## src/rtl/maze_engine.sv

```systemverilog
// Grid maze game: debounced five-button control, move/goal/budget FSM, and a
// registered RGB565 pixel generator for an OLED scan of the grid.
module maze_engine #(
  parameter int                         GRID_W     = 12,
  parameter int                         GRID_H     = 8,
  parameter int                         CELL_PX    = 8,
  parameter logic [GRID_W*GRID_H-1:0]   WALL_MAP   = '0,
  parameter int                         START_X    = 0,
  parameter int                         START_Y    = 0,
  parameter int                         GOAL_X     = GRID_W - 1,
  parameter int                         GOAL_Y     = GRID_H - 1,
  parameter int                         MAX_MOVES  = 63,
  parameter int                         DEB_CYCLES = 65535
) (
  input  logic        basys_clock,
  input  logic        reset,
  input  logic [4:0]  pb,
  input  logic        en,
  input  logic        curr_colour,
  input  logic [6:0]  x,
  input  logic [5:0]  y,
  output logic [15:0] oled_data,
  output logic [2:0]  wire_to_cut,
  output logic [1:0]  state,
  output logic [3:0]  player_x,
  output logic [2:0]  player_y,
  output logic [6:0]  moves
);

  localparam int CNT_W   = $clog2(DEB_CYCLES + 1);
  localparam bit CP_POW2 = (CELL_PX & (CELL_PX - 1)) == 0;
  localparam int CP_LOG  = $clog2(CELL_PX);

  typedef enum logic [1:0] {IDLE = 2'd0, PLAY = 2'd1, WON = 2'd2, LOST = 2'd3} state_t;

  function automatic logic wall_at(input int cx, input int cy);
    logic [GRID_W*GRID_H-1:0] m;
    if (cx < 0 || cy < 0 || cx >= GRID_W || cy >= GRID_H) return 1'b0;
    m = WALL_MAP >> (cy * GRID_W + cx);
    return m[0];
  endfunction

  logic [4:0]       r_sync1, r_sync2, r_deb, r_deb_q;
  logic [CNT_W-1:0] r_cnt [5];
  logic [4:0]       w_ev;

  // Stage p0: synchronise, debounce and edge-detect each button
  always_ff @(posedge basys_clock) begin
    if (reset) begin
      r_sync1 <= '0;
      r_sync2 <= '0;
      r_deb   <= '0;
      r_deb_q <= '0;
      for (int i = 0; i < 5; i++) r_cnt[i] <= '0;
    end else begin
      r_sync1 <= pb;
      r_sync2 <= r_sync1;
      r_deb_q <= r_deb;
      for (int i = 0; i < 5; i++) begin
        if (r_sync2[i] != r_deb[i]) begin
          if (r_cnt[i] == CNT_W'(DEB_CYCLES - 1)) begin
            r_deb[i] <= r_sync2[i];
            r_cnt[i] <= '0;
          end else begin
            r_cnt[i] <= r_cnt[i] + 1'b1;
          end
        end else begin
          r_cnt[i] <= '0;
        end
      end
    end
  end

  assign w_ev = r_deb & ~r_deb_q;

  state_t      r_state, w_nstate;
  logic [3:0]  r_px, w_npx;
  logic [2:0]  r_py, w_npy;
  logic [6:0]  r_moves, w_nmoves, w_inc;
  logic [2:0]  r_wire, w_nwire;
  int          w_tx, w_ty;
  logic        w_dir, w_ok;

  // Stage p1: game state register
  always_ff @(posedge basys_clock) begin
    if (reset) begin
      r_state <= IDLE;
      r_px    <= 4'(START_X);
      r_py    <= 3'(START_Y);
      r_moves <= '0;
      r_wire  <= '0;
    end else begin
      r_state <= w_nstate;
      r_px    <= w_npx;
      r_py    <= w_npy;
      r_moves <= w_nmoves;
      r_wire  <= w_nwire;
    end
  end

  always_comb begin
    w_nstate = r_state;
    w_npx    = r_px;
    w_npy    = r_py;
    w_nmoves = r_moves;
    w_nwire  = r_wire;
    w_inc    = r_moves + 7'd1;
    w_tx     = int'(r_px);
    w_ty     = int'(r_py);
    w_dir    = 1'b1;
    // Only the highest-priority direction is considered; the rest are dropped
    if (w_ev[1])      w_ty = w_ty - 1;
    else if (w_ev[4]) w_ty = w_ty + 1;
    else if (w_ev[2]) w_tx = w_tx - 1;
    else if (w_ev[3]) w_tx = w_tx + 1;
    else              w_dir = 1'b0;
    w_ok = w_dir && w_tx >= 0 && w_tx < GRID_W && w_ty >= 0 && w_ty < GRID_H &&
           !wall_at(w_tx, w_ty);

    case (r_state)
      IDLE: begin
        w_npx    = 4'(START_X);
        w_npy    = 3'(START_Y);
        w_nmoves = '0;
        w_nwire  = '0;
        if (w_ev[0]) w_nstate = PLAY;
      end
      PLAY: begin
        if (w_ok) begin
          w_npx    = 4'(w_tx);
          w_npy    = 3'(w_ty);
          w_nmoves = w_inc;
          if (w_tx == GOAL_X && w_ty == GOAL_Y) begin
            w_nstate = WON;
            w_nwire  = w_inc[2:0];
          end else if (int'(w_inc) >= MAX_MOVES) begin
            w_nstate = LOST;
          end
        end
      end
      default: begin
        if (w_ev[0]) begin
          w_nstate = IDLE;
          w_npx    = 4'(START_X);
          w_npy    = 3'(START_Y);
          w_nmoves = '0;
          w_nwire  = '0;
        end
      end
    endcase

    if (!en) begin
      w_nstate = IDLE;
      w_npx    = 4'(START_X);
      w_npy    = 3'(START_Y);
      w_nmoves = '0;
      w_nwire  = '0;
    end
  end

  int          w_cx, w_cy;
  logic [15:0] w_pix;
  logic [15:0] r_oled;

  always_comb begin
    w_cx  = CP_POW2 ? (int'(x) >> CP_LOG) : (int'(x) / CELL_PX);
    w_cy  = CP_POW2 ? (int'(y) >> CP_LOG) : (int'(y) / CELL_PX);
    w_pix = 16'h0000;
    if (int'(x) >= GRID_W * CELL_PX || int'(y) >= GRID_H * CELL_PX)
      w_pix = 16'h0000;
    else if (w_cx == int'(r_px) && w_cy == int'(r_py))
      w_pix = curr_colour ? 16'h001F : 16'hF800;
    else if (w_cx == GOAL_X && w_cy == GOAL_Y)
      w_pix = 16'h07E0;
    else if (wall_at(w_cx, w_cy))
      w_pix = 16'hFFFF;
  end

  // Stage p2: registered pixel output
  always_ff @(posedge basys_clock) begin
    if (reset) r_oled <= '0;
    else       r_oled <= w_pix;
  end

  assign oled_data   = r_oled;
  assign wire_to_cut = r_wire;
  assign state       = r_state;
  assign player_x    = r_px;
  assign player_y    = r_py;
  assign moves       = r_moves;

endmodule

```

## config.mk

```make
export PLATFORM = ihp-sg13g2
export DESIGN_NAME = maze_engine
export DESIGN_NICKNAME = d
export VERILOG_FILES = /design/src/rtl/maze_engine.sv
export SDC_FILE = /design/constraint.sdc
export NUM_CORES = 1
export LEC_CHECK = 0
export ABC_AREA = 1
export BUFFER_PORTS_ARGS = -buffer_cell sg13g2_buf_4
export CAP_MARGIN = 25
export CORE_ASPECT_RATIO = 1.2
export CORE_MARGIN = 24
export CORE_UTILIZATION = 60
export CTS_BUF_LIST = sg13g2_buf_4
export CTS_CLUSTER_DIAMETER = 60
export CTS_CLUSTER_SIZE = 4
export DETAILED_ROUTE_END_ITERATION = 6
export PLACE_DENSITY = 0.83
export SETUP_SLACK_MARGIN = 0.4
export SLEW_MARGIN = 30
export SYNTH_ARGS = -nofsm -noshare
export SYNTH_HDL_FRONTEND = slang
export SYNTH_SLANG_ARGS = --single-unit
```

## constraint.sdc

```tcl
create_clock -name basys_clock -period 1.8 [get_ports basys_clock]
set_clock_uncertainty 0.1 [all_clocks]
set_input_delay 0.18 -clock basys_clock [delete_from_list [all_inputs] [get_ports basys_clock]]
set_output_delay 0.18 -clock basys_clock [all_outputs]
set_load 0.05 [all_outputs]
```

==> qor.txt, run 1 <==
CTS Sinks: 122
Crit Path Class: register to register
DP HPWL: 13120 microns
crit path launch type: register
antenna violations before repair: 0
antenna cells: 0
Max stage delay on crit path: 0.20 ns
Period minus WS final: 1.608 ns
CTS tree: done
Port Buffers: 50
violated checks: fanout limit
Seq cells post-synth: 122
Crit path required time: 1.94 ns
status: complete, but fails checks
vias in the first global route: 5259
clk root buf: buf_4
Starting Density: 62.36%
iteration count of the initial detailed-routing pass: 5
Die H: 197.0 microns
CP bufs+invs: 2
Final Cycle Share: 89.36%
worst skew pair latency: 0.37 ns
setup TNS: 0 ns
Antenna Nets Post-Route: 0
I/O pins: 57
die area: 0.03390 sq mm
critical path arrival: 1.75 ns
Layout area overhead: 33.53%
Slew Viols, Final: 0
Routed WL: 20330 microns
Pleak: 0.2963 uW
area of the multi-input gates: 0.004569 sq mm
FP Rows: 38
CP dominant cell by count: nor2_2
maximum VDD drop: 0.008274 V
Cell variety after synth: 34
Slowest cell on crit path: dfrbpq_2
# Max-Cap Violations: 0
Yosys top cell by area: dfrbpq_1
Max Freq: 621.7 MHz
Placement Cell Area: 0.01263 sq mm
crit end category: register
clock slew at reported path FFs: 0.04 ns
Max transition margin: 87.79%
nets: 1072
Worst Hold Class: primary input to register
share of layout cells above drive strength 1: 24.95%
fillcell total: 620
Well Taps: 0
drt initial violations: 358
Overall Global Routing Usage: 7.692%
CP delay by family, top: simple AND/OR/NAND/NOR gates
register area: 0.006017 sq mm
pins over their fanout limit: 1
largest net degree at the start of global routing: 17
Ys Warns: 1
Worst Tran Pin Value: 0.3061 ns
buffer depth of the longest clock path: 3
pwr dens: 373.6 mW/mm^2
Post-Syn Area: 0.01109 sq mm
core area: 0.01779 sq mm
H-tree depth: 5
Placer Congestion: 0.5281
Critical Path Fanout Max: 4
CP cell instances: inv_4 > nor2_2 > nor2_2 > nor2_2 > buf_2 > nand2_1 > nand2_1 > nand3_1 > nor2_2 > nand2_2 > nand2_1 > nand2_2 > nor2_1 > nor3_2
top_reg_cell synth: dfrbpq_1
post-synthesis sequential area ratio: 53.88%
RSZ-0062 raised after global routing: yes
most common library cells after synthesis: 122 x dfrbpq_1, 120 x nor2_1, 88 x inv_1
final hold vios: 0
Die Wd: 172.1 microns
CTS Buf Count: 49
Vias/cell: 5.196
post-layout instance area: 0.01481 sq mm
drt wl/cell: 19.29 microns
Avg Inst Size Synth: 15.20 sq um
global-route wire length before repair: 31370 microns
most frequent cell after synthesis: dfrbpq_1
dominant cells by area after synthesis: dfrbpq_1 54%, nor2_1 7.9%, nor3_1 6.1%, nand2_1 5.4%, inv_1 4.3%
DR vias: 5477
post-synth top area share: 53.88%
# setup viols final: 0
Gate Count Post-Synth: 730
DRC Markers: 0
grt ovf: 0
==> cells in the final DEF (no fill, tap or decap), types with 7 or more instances in the layout <==
cell type      instances
dlygate4sd3_1         16
nor2_2                29
xor2_1                 8
dfrbpq_1             100
buf_1                 90
xnor2_1                7
nor2_1               106
dfrbpq_2              22
nor2b_2               11
buf_4                100
a21oi_1               30
nor2b_1               23
inv_1                 86
nand3_1               19
o21ai_1               22
nand2_2               43
buf_2                 12
inv_2                 11
nor3_1                68
nand2_1               61
nand4_1               12
nor3_2                11
tiehi                122
==> layout make-up <==
cell class / count / share of cell area (%)
Timing Repair Buffer: 176 / 13.46
Inverter: 97 / 4.079
Clock inverter: 6 / 0.2205
Clock buffer: 49 / 4.802
Multi-Input combinational cell: 482 / 30.84
Tie cell: 122 / 5.977
Sequential cell: 122 / 40.62
==> report_power, final <==
| group | total (uW) | internal [uW] | switching (uW) |
|---|---|---|---|
| Combinational | 120 | 51.6 | 68.7 |
| Sequential | 3690 | 3680 | 4.16 |
| Clock | 1730 | 999 | 728 |
| Total | 5530 | 4730 | 801 |
==> worst min-delay path, delay by kind of cell <==
family,cells,cell delay [ns]
AND/OR/NAND/NOR,1,0.05
buffers and inverters,2,0.23
==> registers in the layout, indices dropped and copies added, names as in the netlist <==
signal and flops:
r_cnt 80, r_deb 5, r_sync2 5, moves 7
oled_data 3, wire_to_cut 3, player_y 3, player_x 4
r_sync1 5, state 2, r_deb_q 5
==> cells by family after synthesis <==
| logic type | count (synthesis) | synth area share, % |
|---|---|---|
| other | 1 | 0.06542 |
| XOR/XNOR | 15 | 1.963 |
| AND/OR/NAND/NOR | 409 | 31.91 |
| AO/OA/AOI/OAI | 58 | 4.858 |
| buffers and inverters | 125 | 7.327 |
| flip-flops | 122 | 53.88 |
==> stage by stage <==
stage | power [uW] | hold WS [ns] | std cells | util (%) | setup slack, ns
2_1_floorplan | 3778 | 0.1359 | 851 | - | 0.3347
3_3_place_gp | 3807 | 0.1493 | 892 | 71.00 | 0.1253
3_5_place_dp | 3809 | 0.1500 | 892 | 71.00 | 0.06449
4_1_cts | 5539 | 0.0002338 | 1001 | 79.45 | 0.2773
5_1_grt | 5706 | 0.006966 | 1054 | 83.27 | 0.08701
6_report | 5534 | 0.02360 | 1054 | 83.27 | 0.1915
==> repair_timing <==
action,4_1_cts,5_1_grt
pin swaps,23,45
setup endpoints to repair,50,84
setup buffers,39,52
resized for setup,44,59
endpoints found under the hold margin,8,3
hold buffers,15,1
==> final timing paths <==
kind / end / slack (ns) / cells after the start / startpoint
worst max-delay path: wire_to_cut[0] / 0.19 / 14 / r_deb[2]
worst min-delay path: r_sync1[1] / 0.02 / 3 / reset
worst max register to register: wire_to_cut[0] / 0.19 / 14 / r_deb[2]
worst min register to register: r_sync2[2] / 0.16 / 1 / r_sync1[2]
==> routing by layer <==
layer   global-route usage (%)  share of wire, %  wire length (microns)
Metal5                       0              0.13                     27
Metal4                 0.07805               4.6                    944
Metal3                   10.58                37                   7605
Metal2                   21.17                58                  11750
Power figures use the tool's default switching activity.
==> run 2: changes to the inputs <==
--- a/config.mk
+++ b/config.mk
@@ -6,15 +6,15 @@
 export NUM_CORES = 1
 export LEC_CHECK = 0
 export ABC_AREA = 1
-export BUFFER_PORTS_ARGS = -buffer_cell sg13g2_buf_4
 export CAP_MARGIN = 25
 export CORE_ASPECT_RATIO = 1.2
 export CORE_MARGIN = 24
-export CORE_UTILIZATION = 60
+export CORE_UTILIZATION = 63
 export CTS_BUF_LIST = sg13g2_buf_4
 export CTS_CLUSTER_DIAMETER = 60
 export CTS_CLUSTER_SIZE = 4
 export DETAILED_ROUTE_END_ITERATION = 6
+export DONT_BUFFER_PORTS = 1
 export PLACE_DENSITY = 0.83
 export SETUP_SLACK_MARGIN = 0.4
 export SLEW_MARGIN = 30
==> run 2 against run 1 <==
The run still ends with fanout limit unresolved. Flip-flop and latch count is the same. First-iteration DRC count increased by 33%. Via count is 11% higher. Clock power is 5% higher. Die area shrank 3.5%. Core utilization is 3.3 points higher. Total power up 1.5%. Non-clock buffer count shrank 9. Setup slack worse by 0.10 ns. Sequential share of layout area up 0.42 points. Combinational power is essentially flat. Global-route usage rose by 0.57 points. Critical endpoint is now moves[3].
==> qor.txt, run 2 (same netlist as run 1, synthesis figures left out) <==
Critical Path Fanout Max: 5
Worst Tran Pin Value: 0.5242 ns
clock share of power: 32.3%
# setup viols final: 0
nets: 1063
Final Core Density: 86.60%
non-filler cells, final: 1047
internal power: 4729 uW
pwr dens: 383.5 mW/mm^2
setup TNS: 0 ns
combinational fraction of design power: 2.1%
I/O pins: 57
status: complete, but fails checks
Largest register FFs: 80
Layout area overhead: 32.07%
Port Buffers: 0
drt initial violations: 476
Max transition margin: 79.09%
Switch Pwr: 890.0 uW
crit path launch type: register
die area: 0.03270 sq mm
Antenna Nets Post-Route: 0
clock slew at reported path FFs: 0.04 ns
Vias/cell: 5.802
Pleak: 0.2605 uW
Max Freq: 585.2 MHz
Max stage delay on crit path: 0.23 ns
worst skew pair latency: 0.39 ns
CP cell instances: inv_1 > nor2_2 > nor2_1 > nand2_2 > nor2_2 > nand3_1 > nand2_2 > nor2_2 > nor3_2 > buf_4 > buf_8 > a21oi_1 > nor3_1
CTS Buf Count: 49
Slowest cell on crit path: dfrbpq_1
setup ws final: 0.09114 ns
CTS Sinks: 122
Die H: 193.4 microns
iteration count of the initial detailed-routing pass: 5
final hold vios: 0
maximum VDD drop: 0.008725 V
post-layout instance area: 0.01465 sq mm
largest net degree at the start of global routing: 17
Crit Path Class: register to register
commonest non-fill, non-tap cells in the layout: 122 x tiehi, 115 x buf_1, 104 x nor2_1, 102 x dfrbpq_1, 85 x inv_1
DR vias: 6075
CP dominant cell by count: nor2_2
critical path arrival: 1.84 ns
global-route wire length before repair: 32140 microns
H-tree depth: 5
RSZ-0062 raised after global routing: yes
Routed WL: 24920 microns
DP Worst Slack: 0.002558 ns
antenna cells: 0
FP Rows: 37
crit end category: register
Placer Congestion: 0.5348
Placement Cell Area: 0.01201 sq mm
drt wl/cell: 23.80 microns
violated checks: fanout limit
Period minus WS final: 1.709 ns
Worst Hold Class: primary input to register
share of layout cells above drive strength 1: 22.83%
clk root buf: buf_4
pins over their fanout limit: 1
# Max-Cap Violations: 0
Final Cycle Share: 94.94%
CTS tree: done
DP HPWL: 12470 microns
grt ovf: 0
Seq pwr share: 65.6%
Starting Density: 65.57%
core area: 0.01692 sq mm
Placed Cells: 854
Slew Viols, Final: 0
largest reg by FF count: r_cnt
Crit path required time: 1.93 ns
most common cell after layout, fill and taps aside: tiehi
vias in the first global route: 5318
antenna violations before repair: 0
switching part of the total: 15.84%
Overall Global Routing Usage: 8.265%
DRC Markers: 0
Well Taps: 0
buffer depth of the longest clock path: 3
Die Wd: 169.1 microns
## run 2: changes by cell type in the layout (fill, tap and decap cells not counted), sizes merged
cell         before  now
dlygate4sd2       0    1
buf             209  193
inv             103  105
dlygate4sd3      16   22
## run 2: critical path, delay by kind of cell (launching register included)
kind,cells,cell delay (ns)
simple gates,9,0.82
buf+inv,3,0.35
compound gates,1,0.06
flops,1,0.23
## run 2: worst paths after layout
path	endpoint	startpoint	cells after the start	slack [ns]
worst max-delay path	moves[3]	r_deb[4]	13	0.09
worst min-delay path	oled_data[4]	x[4]	5	0.09
worst max register to register	moves[3]	r_deb[4]	13	0.09
worst min register to register	r_sync2[2]	r_sync1[2]	1	0.17
## run 2: stage by stage
step                hold slack, ns  power [uW]
CTS                       0.001189        5542
floorplan                   0.1359        3778
finish                     0.09397        5619
global placement            0.1391        3782
detailed placement          0.1400        3784
global route               0.08532        5771
## run 2: routing by layer
layer | track usage (%) | routed length (microns)
Metal3 | 11.45 | 8785
Metal4 | 0.2920 | 2489
Metal5 | 0 | 81
Metal2 | 22.72 | 13560
## run 2: power by group through the flow
stage | Clock [uW] | Combinational [uW] | Sequential [uW]
2_1_floorplan | 0 | 57.0 | 3720
3_3_place_gp | 0 | 60.4 | 3720
3_5_place_dp | 0 | 61.7 | 3720
4_1_cts | 1770 | 91.1 | 3680
5_1_grt | 1960 | 131 | 3680
6_report | 1820 | 120 | 3680
## run 2: layout make-up
cell class                      instances  area [sq um]
Clock buffer                           49         711.2
Clock inverter                          8         43.55
Fill cell                             476          2266
Inverter                               97         593.3
Multi-Input combinational cell        482          4674
Sequential cell                       122          6013
Tie cell                              122         885.4
Timing Repair Buffer                  167          1731
## run 2: repair_timing
action,4_1_cts,5_1_grt
hold endpoints to repair,31,0
setup buffers,43,70
hold buffers,23,0
pin swaps,22,39
gates cloned,0,0
endpoints found under the setup margin,48,94
resized for setup,46,87
==> run 3: changes to the inputs <==
--- a/config.mk
+++ b/config.mk
@@ -7,7 +7,7 @@
 export LEC_CHECK = 0
 export ABC_AREA = 1
 export CAP_MARGIN = 25
-export CORE_ASPECT_RATIO = 1.2
+export CORE_ASPECT_RATIO = 0.9
 export CORE_MARGIN = 24
 export CORE_UTILIZATION = 63
 export CTS_BUF_LIST = sg13g2_buf_4
==> constraint.sdc (replaced) <==
create_clock -name basys_clock -period 1.65 [get_ports basys_clock]
set_clock_uncertainty 0.1 [all_clocks]
set_input_delay 0.165 -clock basys_clock [delete_from_list [all_inputs] [get_ports basys_clock]]
set_output_delay 0.165 -clock basys_clock [all_outputs]
set_load 0.05 [all_outputs]
==> run 3 against run 2 <==
The run ends with fanout limit, setup timing unresolved. Clock power increased by 11%. Maximum frequency decreased by 3.0%. Sequential share of layout area decreased by 1.9 points. Worst hold slack got worse by 0.0081 ns. Design area increased by 5.3%. Combinational power increased by 22%. Setup slack got worse by 0.20 ns. Routed wire length increased by 26%. Final cell count increased by 2.7%. Largest power group unchanged.
==> qor.txt, run 3 (same netlist as run 1, synthesis figures left out) <==
crit path launch type: register
antenna violations before repair: 0
FP Rows: 32
clk root buf: buf_4
Slew Viols, Final: 0
clock slew at reported path FFs: 0.05 ns
Antenna Nets Post-Route: 0
Port Buffers: 0
nets: 1090
setup TNS: -0.5907 ns
drt initial violations: 740
hold_ws: 0.08588 ns
global-route wire length before repair: 35110 microns
CTS Sinks: 122
critical path arrival: 1.90 ns
Final Cycle Share: 106.8%
share of layout cells above drive strength 1: 32.19%
Pleak: 0.2273 uW
CTS tree: done
Well Taps: 0
drt wl/cell: 29.13 microns
Vias/cell: 6.399
Starting Density: 65.66%
Period minus WS final: 1.762 ns
setup ws final: -0.1118 ns
largest reg by FF count: r_cnt
core area: 0.01690 sq mm
DRC Markers: 0
status: complete, but fails checks
DP HPWL: 13230 microns
CTS Buf Count: 49
iteration count of the initial detailed-routing pass: 5
top layer in use: Metal5
RSZ-0062 raised after global routing: yes
most common cell after layout, fill and taps aside: tiehi
Die H: 173.9 microns
Crit Path Class: register to register
final hold vios: 0
H-tree depth: 5
buffer depth of the longest clock path: 3
die area: 0.03267 sq mm
# Max-Cap Violations: 0
DR vias: 6879
total power: 6181 uW
routed length on Metal3: 10310 microns
Largest register FFs: 80
Layout area overhead: 39.03%
# setup viols final: 17
Critical Path Fanout Max: 6
largest net degree at the start of global routing: 18
crit end category: register
vias in the first global route: 5573
maximum VDD drop: 0.004492 V
Crit path required time: 1.79 ns
pwr dens: 400.8 mW/mm^2
antenna cells: 0
Max Freq: 567.6 MHz
post-layout instance area: 0.01542 sq mm
Worst Hold Class: primary input to register
Placer Congestion: 0.5748
Routed WL: 31310 microns
violated checks: fanout limit, setup timing
Routed Metal2 length: 16100 microns
Worst Tran Pin Value: 0.3002 ns
pins over their fanout limit: 1
I/O pins: 57
Max transition margin: 88.03%
commonest non-fill, non-tap cells in the layout: 122 x tiehi, 116 x buf_1, 93 x dfrbpq_1, 87 x nor2_1, 77 x inv_1
Overall Global Routing Usage: 8.898%
Final Core Density: 91.28%
Die Wd: 187.9 microns
Placement Cell Area: 0.01211 sq mm
grt ovf: 0
worst skew pair latency: 0.40 ns
Metal4 wire length: 4836 microns
run 3: changes by cell type in the layout (fill, tap and decap cells not counted), sizes merged:
cell,change
inv,+1
buf,+22
dlygate4sd2,-1
dlygate4sd3,+6
run 3: layout make-up:
type	count	area, sq um
Sequential cell	122	6029
Multi-Input combinational cell	482	5042
Timing Repair Buffer	194	2096
Fill cell	418	1473
Tie cell	122	885.4
Clock buffer	49	711.2
Inverter	97	609.6
Clock inverter	9	48.99
run 3: timing repair:
item | 4_1_cts | 5_1_grt
gates resized for setup | 84 | 153
pin swaps | 36 | 64
setup endpoints to repair | 91 | 105
hold buffers | 28 | 0
hold endpoints to repair | 35 | 0
setup buffers | 73 | 54
run 3: power by group:
part           internal, uW  total, uW  switching (uW)
clock network          1100       2020             918
logic                  54.6        146            90.8
registers              4010       4020            6.15
run 3: routing by layer:
metal | track usage, % | up-vias
Metal5 | 0 | -
Metal2 | 25.13 | 3267
Metal4 | 0.2695 | 7
Metal1 | - | 2992
Metal3 | 11.79 | 613
run 3: through the flow:
| step | setup WS, ns | std cells |
|---|---|---|
| after floorplan | 0.1890 | 851 |
| after global placement | 0.03221 | 862 |
| after detailed placement | -0.03522 | 862 |
| after CTS | 0.1706 | 1021 |
| after global routing | -0.1932 | 1075 |
| final | -0.1118 | 1075 |
run 3: critical path, stage by stage, from the launching register on:
cell,delay (ns)
dfrbpq_2,0.22
inv_4,0.03
nor2_2,0.09
buf_1,0.11
nand2_2,0.08
inv_2,0.06
nor2_2,0.04
nor2_2,0.08
nand3_1,0.10
nand2_2,0.07
nor2_2,0.06
nor3_2,0.10
buf_8,0.12
inv_8,0.04
buf_16,0.07
buf_1,0.07
a21oi_1,0.15
run 3: final timing paths:
check / depth (start not counted) / slack (ns) / from / to
setup / recovery: 16 / -0.11 / r_deb[2] / moves[0]
hold / removal: 2 / 0.09 / reset / r_sync1[0]
setup reg to reg: 16 / -0.11 / r_deb[2] / moves[0]
hold reg to reg: 1 / 0.19 / r_cnt[4][0] / r_cnt[4][0]
